## config.mk

```make
export PLATFORM = ihp-sg13g2
export DESIGN_NAME = mem_bus_arbiter
export DESIGN_NICKNAME = d
export VERILOG_FILES = /design/src/rtl/mem_bus_arbiter.sv
export SDC_FILE = /design/constraint.sdc
export NUM_CORES = 1
export LEC_CHECK = 0
export BUFFER_PORTS_ARGS = -buffer_cell sg13g2_buf_4
export CAP_MARGIN = 15
export CORE_ASPECT_RATIO = 1.4
export CORE_MARGIN = 20
export CORE_UTILIZATION = 53
export DETAILED_ROUTE_END_ITERATION = 7
export PLACE_DENSITY = 0.83
export SLEW_MARGIN = 20
export SYNTH_ARGS = -nofsm -noshare
export SYNTH_HDL_FRONTEND = slang
export SYNTH_SLANG_ARGS = --single-unit
```

## constraint.sdc

```tcl
create_clock -name clk -period 2 [get_ports clk]
set_input_delay 0.2 -clock clk [delete_from_list [all_inputs] [get_ports clk]]
set_output_delay 0.2 -clock clk [all_outputs]
set_load 0.01 [all_outputs]
```

## src/rtl/mem_bus_arbiter.sv

```systemverilog
// Two-requester round-robin arbiter and sequencer for the shared memory bus.
// Optional memory-ack watchdog enabled with `define ARB_TIMEOUT_EN.
module mem_bus_arbiter #(
  parameter int AW      = 12,
  parameter int DW      = 16,
  parameter int TIMEOUT = 255
) (
  input  logic          clk,
  input  logic          rst,
  input  logic          r0_en,
  input  logic          r0_rdwr,
  input  logic [AW-1:0] r0_addr,
  input  logic [DW-1:0] r0_wdata,
  output logic          r0_ack,
  output logic [DW-1:0] r0_rdata,
  input  logic          r1_en,
  input  logic          r1_rdwr,
  input  logic [AW-1:0] r1_addr,
  input  logic [DW-1:0] r1_wdata,
  output logic          r1_ack,
  output logic [DW-1:0] r1_rdata,
  output logic          mem_en,
  output logic          mem_rdwr,
  output logic [AW-1:0] mem_addr,
  output logic [DW-1:0] mem_wdata,
  input  logic [DW-1:0] mem_rdata,
  input  logic          mem_ack,
  output logic [1:0]    gnt,
  output logic          err
);

  typedef enum logic [1:0] {
    IDLE = 2'd0,
    BUSY = 2'd1,
    DONE = 2'd2
  } state_e;

  state_e        state_q, state_d;
  logic          last_q, last_d;
  logic          mem_en_q, mem_en_d;
  logic          mem_rdwr_q, mem_rdwr_d;
  logic [AW-1:0] mem_addr_q, mem_addr_d;
  logic [DW-1:0] mem_wdata_q, mem_wdata_d;
  logic [1:0]    gnt_q, gnt_d;
  logic          r0_ack_q, r0_ack_d;
  logic          r1_ack_q, r1_ack_d;
  logic [DW-1:0] r0_rdata_q, r0_rdata_d;
  logic [DW-1:0] r1_rdata_q, r1_rdata_d;
  logic          pick1;

`ifdef ARB_TIMEOUT_EN
  localparam int CLW = $clog2(TIMEOUT + 1);
  localparam int CW  = (CLW > 8) ? CLW : 8;
  logic [CW-1:0] cnt_q, cnt_d;
  logic          err_q, err_d;
`endif

  // Requester 1 wins if alone, or on contention when 0 was served last
  assign pick1 = r1_en && (!r0_en || !last_q);

  // Next-state, grant and transaction-completion logic
  always_comb begin
    state_d     = state_q;
    last_d      = last_q;
    mem_en_d    = mem_en_q;
    mem_rdwr_d  = mem_rdwr_q;
    mem_addr_d  = mem_addr_q;
    mem_wdata_d = mem_wdata_q;
    gnt_d       = gnt_q;
    r0_ack_d    = 1'b0;
    r1_ack_d    = 1'b0;
    r0_rdata_d  = r0_rdata_q;
    r1_rdata_d  = r1_rdata_q;
`ifdef ARB_TIMEOUT_EN
    cnt_d       = cnt_q;
    err_d       = 1'b0;
`endif
    unique case (state_q)
      IDLE: begin
        if (r0_en || r1_en) begin
          mem_en_d    = 1'b1;
          mem_rdwr_d  = pick1 ? r1_rdwr  : r0_rdwr;
          mem_addr_d  = pick1 ? r1_addr  : r0_addr;
          mem_wdata_d = pick1 ? r1_wdata : r0_wdata;
          gnt_d       = pick1 ? 2'b10    : 2'b01;
          last_d      = pick1;
          state_d     = BUSY;
`ifdef ARB_TIMEOUT_EN
          cnt_d       = '0;
`endif
        end
      end
      BUSY: begin
        if (mem_ack) begin
          mem_en_d = 1'b0;
          r0_ack_d = gnt_q[0];
          r1_ack_d = gnt_q[1];
          if (mem_rdwr_q && gnt_q[0]) r0_rdata_d = mem_rdata;
          if (mem_rdwr_q && gnt_q[1]) r1_rdata_d = mem_rdata;
          state_d  = DONE;
        end
`ifdef ARB_TIMEOUT_EN
        else if (cnt_q == CW'(TIMEOUT - 1)) begin
          mem_en_d = 1'b0;
          r0_ack_d = gnt_q[0];
          r1_ack_d = gnt_q[1];
          err_d    = 1'b1;
          if (mem_rdwr_q && gnt_q[0]) r0_rdata_d = '1;
          if (mem_rdwr_q && gnt_q[1]) r1_rdata_d = '1;
          state_d  = DONE;
        end else begin
          cnt_d = cnt_q + 1'b1;
        end
`endif
      end
      DONE: begin
        gnt_d   = 2'b00;
        state_d = IDLE;
      end
      default: begin
        mem_en_d = 1'b0;
        gnt_d    = 2'b00;
        state_d  = IDLE;
      end
    endcase
  end

  // State and output registers; reset aborts any memory cycle at once
  always_ff @(posedge clk or negedge rst) begin
    if (!rst) begin
      state_q     <= IDLE;
      last_q      <= 1'b1;
      mem_en_q    <= 1'b0;
      mem_rdwr_q  <= 1'b0;
      mem_addr_q  <= '0;
      mem_wdata_q <= '0;
      gnt_q       <= 2'b00;
      r0_ack_q    <= 1'b0;
      r1_ack_q    <= 1'b0;
      r0_rdata_q  <= '0;
      r1_rdata_q  <= '0;
    end else begin
      state_q     <= state_d;
      last_q      <= last_d;
      mem_en_q    <= mem_en_d;
      mem_rdwr_q  <= mem_rdwr_d;
      mem_addr_q  <= mem_addr_d;
      mem_wdata_q <= mem_wdata_d;
      gnt_q       <= gnt_d;
      r0_ack_q    <= r0_ack_d;
      r1_ack_q    <= r1_ack_d;
      r0_rdata_q  <= r0_rdata_d;
      r1_rdata_q  <= r1_rdata_d;
    end
  end

`ifdef ARB_TIMEOUT_EN
  // Wait counter and error pulse for the memory-ack watchdog
  always_ff @(posedge clk or negedge rst) begin
    if (!rst) begin
      cnt_q <= '0;
      err_q <= 1'b0;
    end else begin
      cnt_q <= cnt_d;
      err_q <= err_d;
    end
  end

  assign err = err_q;
`else
  assign err = 1'b0;
`endif

  assign mem_en    = mem_en_q;
  assign mem_rdwr  = mem_rdwr_q;
  assign mem_addr  = mem_addr_q;
  assign mem_wdata = mem_wdata_q;
  assign gnt       = gnt_q;
  assign r0_ack    = r0_ack_q;
  assign r1_ack    = r1_ack_q;
  assign r0_rdata  = r0_rdata_q;
  assign r1_rdata  = r1_rdata_q;

endmodule

```

==> impl_metrics.tcl <==
set metrics [dict create \
    status "finished, violations left" \
    violations "max-fanout violations" \
    dr.pass1.iters 4 \
    cts_tree "done" \
    taps 0 \
    final.period_utilization_pct 64.71 \
    cp_top_family "simple AND/OR/NAND/NOR gates" \
    fin_util_pct 80.91 \
    arrival_ps 1500 \
    synth.net_count 357 \
    p_leak_nw 198.2 \
    cp.depth 4 \
    r2r_setup_slack_ps 710 \
    syn_area_per_cell_um2 20.74 \
    fmax_ghz 0.7727 \
    crit_type "flip-flop to flip-flop" \
    clk_pin_slew_ps 30 \
    track_usage_pct 9.804 \
    ant_nets 0 \
    grt_max_degree 17 \
    critPathCaptureType "flip-flop" \
    antennaDiodeCount 0 \
    insertion_delay_ps 330 \
    seq_area_mm2 0.003380 \
    first_global_vias 3056 \
    synth_cells 278 \
    dp.cells 442 \
    cts_hold_buffers 0 \
    yosysTopAreaCellShare_pct 58.64 \
    finalSetupViolations 0 \
    drc 0 \
    cp-endpoint "r1_rdata[4]" \
    p_per_area_mw_per_mm2 710.6 \
    htree_levels 4 \
    setup_tns_ps 0 \
    yosysTopAreaCell "dfrbpq_1" \
    portBuffers 144 \
    start_util_pct 56.00 \
    fp.dieH_um 163.4 \
    path_max_fanout 8 \
    placementRows 31 \
    syn_to_final_growth_pct 44.48 \
    hold_path_class "input port to flip-flop" \
    root_buffer "buf_4" \
    fin_cells 470 \
    fin_crit_ps 1294 \
    postCtsSetupRepairBufs 0 \
    wl_per_cell_um 31.23 \
    dieArea_mm2 0.02094 \
    multi_input_area_mm2 0.002001 \
    dp_hpwl_mm 11.85 \
    worst_ir_drop_vdd_v 0.007746 \
    crit_chain "nor2b_2, and4_1, buf_1, mux2_2" \
    core-area_mm2 0.01029 \
    grt_antenna_before_repair 0 \
    timing.slew.headroom_pct 85.36 \
    whs_ps 58.72 \
    crit_slowest_cell "and4_1" \
    place_ws_ps 717.9 \
    grt_pass1_wl_mm 22.08 \
    gr-total-overflow 0 \
    layout_commonest_cell "buf_4" \
    ys_top_cells_by_area "dfrbpq_1 (59%), nand4_1 (11%), mux2_1 (6.3%)" \
    ys_seq_area_share_pct 58.64 \
    yosys_register_bits 69 \
    synth_area_mm2 0.005764 \
    fanout_violations 1 \
    vias 2837 \
    setup_ws_ps 705.9 \
    worst_slew_pin_slew_ps 367.1 \
    final_cell_mix "buf_4 (145), dfrbpq_1 (69), nand4_1 (58)" \
    rr_worst_depth 4 \
    crit_path_start_kind "flip-flop" \
    finalHoldViolCount 0 \
    fin_skew_ps 7.176 \
    finalWirelength_mm 14.68 \
    cts_buffers 17 \
    final.fill_count 412 \
    cp.required_ps 2210 \
    io_pins 146 \
    numClockSinks 69 \
    via_per_inst 6.036 \
    slowest_delay_ps 270 \
    rr_endpoint "r1_rdata[4]" \
    routabilityCongestion 0.5917 \
    yosys_warnings 1 \
    maxCapViolations 0 \
    final_max_slew_viol_count 0 \
    synth_cell_type_count 24 \
    drt_iter0_drc 121 \
    drive_gt1_share_pct 37.66 \
    rsz0062_at_grt "false" \
    fp.dieW_um 128.1 \
    r2r-start "state_q[0]" \
    clock_path_buffers 2 \
    crit_buf_inv 1 \
    cp-startpoint "state_q[0]" \
    nNetsFinal 540 \
    postCtsResizedCells 0 \
]
-- metrics by stage --
step	total power, mW	area (µm²)
3_3_place_gp	4.863	7876
4_1_cts	5.952	8328
3_5_place_dp	4.929	7876
2_1_floorplan	3.825	5764
5_1_grt	6.198	8328
6_report	5.918	8328
-- synth_stat cells --
cell type / instances
dfrbpq_1: 69
nand4_1: 58
o21ai_1: 32
nand3_1: 29
buf_1: 21
mux2_1: 20
mux2_2: 12
buf_2: 6
a21oi_1: 3
and2_1: 3
inv_1: 3
nand2_1: 3
nand2b_1: 3
a22oi_1: 2
and4_1: 2
buf_16: 2
buf_8: 2
nor2_1: 2
buf_4: 1
nand3b_1: 1
nor2b_1: 1
nor2b_2: 1
or2_2: 1
tielo: 1
-- cell type report --
class / count / share of cell area, %
clock buffer: 17 / 4.706
clock inverter: 11 / 0.7190
inverter: 3 / 0.1961
multi-input combinational: 173 / 24.03
sequential: 69 / 40.59
tie: 1 / 0.08715
timing repair buffer: 196 / 29.67
-- power breakdown --
part,switching (mW),total (mW),internal [mW]
Combinational,0.837,1.89,1.05
Clock,0.388,1.01,0.618
Sequential,0.266,3.02,2.76
-- routing by layer --
metal,wire [µm],GRT usage [%]
Metal5,0,0
Metal4,143,0
Metal3,7205,16.96
Metal2,7328,22.84
-- worst min-delay path by stage --
stage,start,endpoint,slack (ps),depth (start not counted)
floorplan,mem_ack,state_q[0],280,1
global placement,mem_en,mem_en,280,2
detailed placement,mem_en,mem_en,290,2
CTS,mem_ack,state_q[1],50,2
global route,mem_ack,state_q[1],40,2
finish,mem_ack,state_q[1],60,2
-- cell families (layout without fill, tap and decap cells) --
logic type / after synthesis / count (layout) / synth area share, %
other: 1 / 1 / 0.1259
DFF: 69 / 69 / 58.64
muxes: 32 / 32 / 10.45
buffers and inverters: 35 / 227 / 6.516
and+or+nand+nor: 104 / 104 / 18.38
AOI/OAI and AO/OA: 37 / 37 / 5.885
-- flip-flops by register name, indices dropped and copies added, names as in the netlist --
register	flops
gnt	2
last_q	1
mem_addr	12
mem_en	1
mem_rdwr	1
mem_wdata	16
r0_ack	1
r0_rdata	16
r1_ack	1
r1_rdata	16
state_q	2
Power figures use the tool's default switching activity.
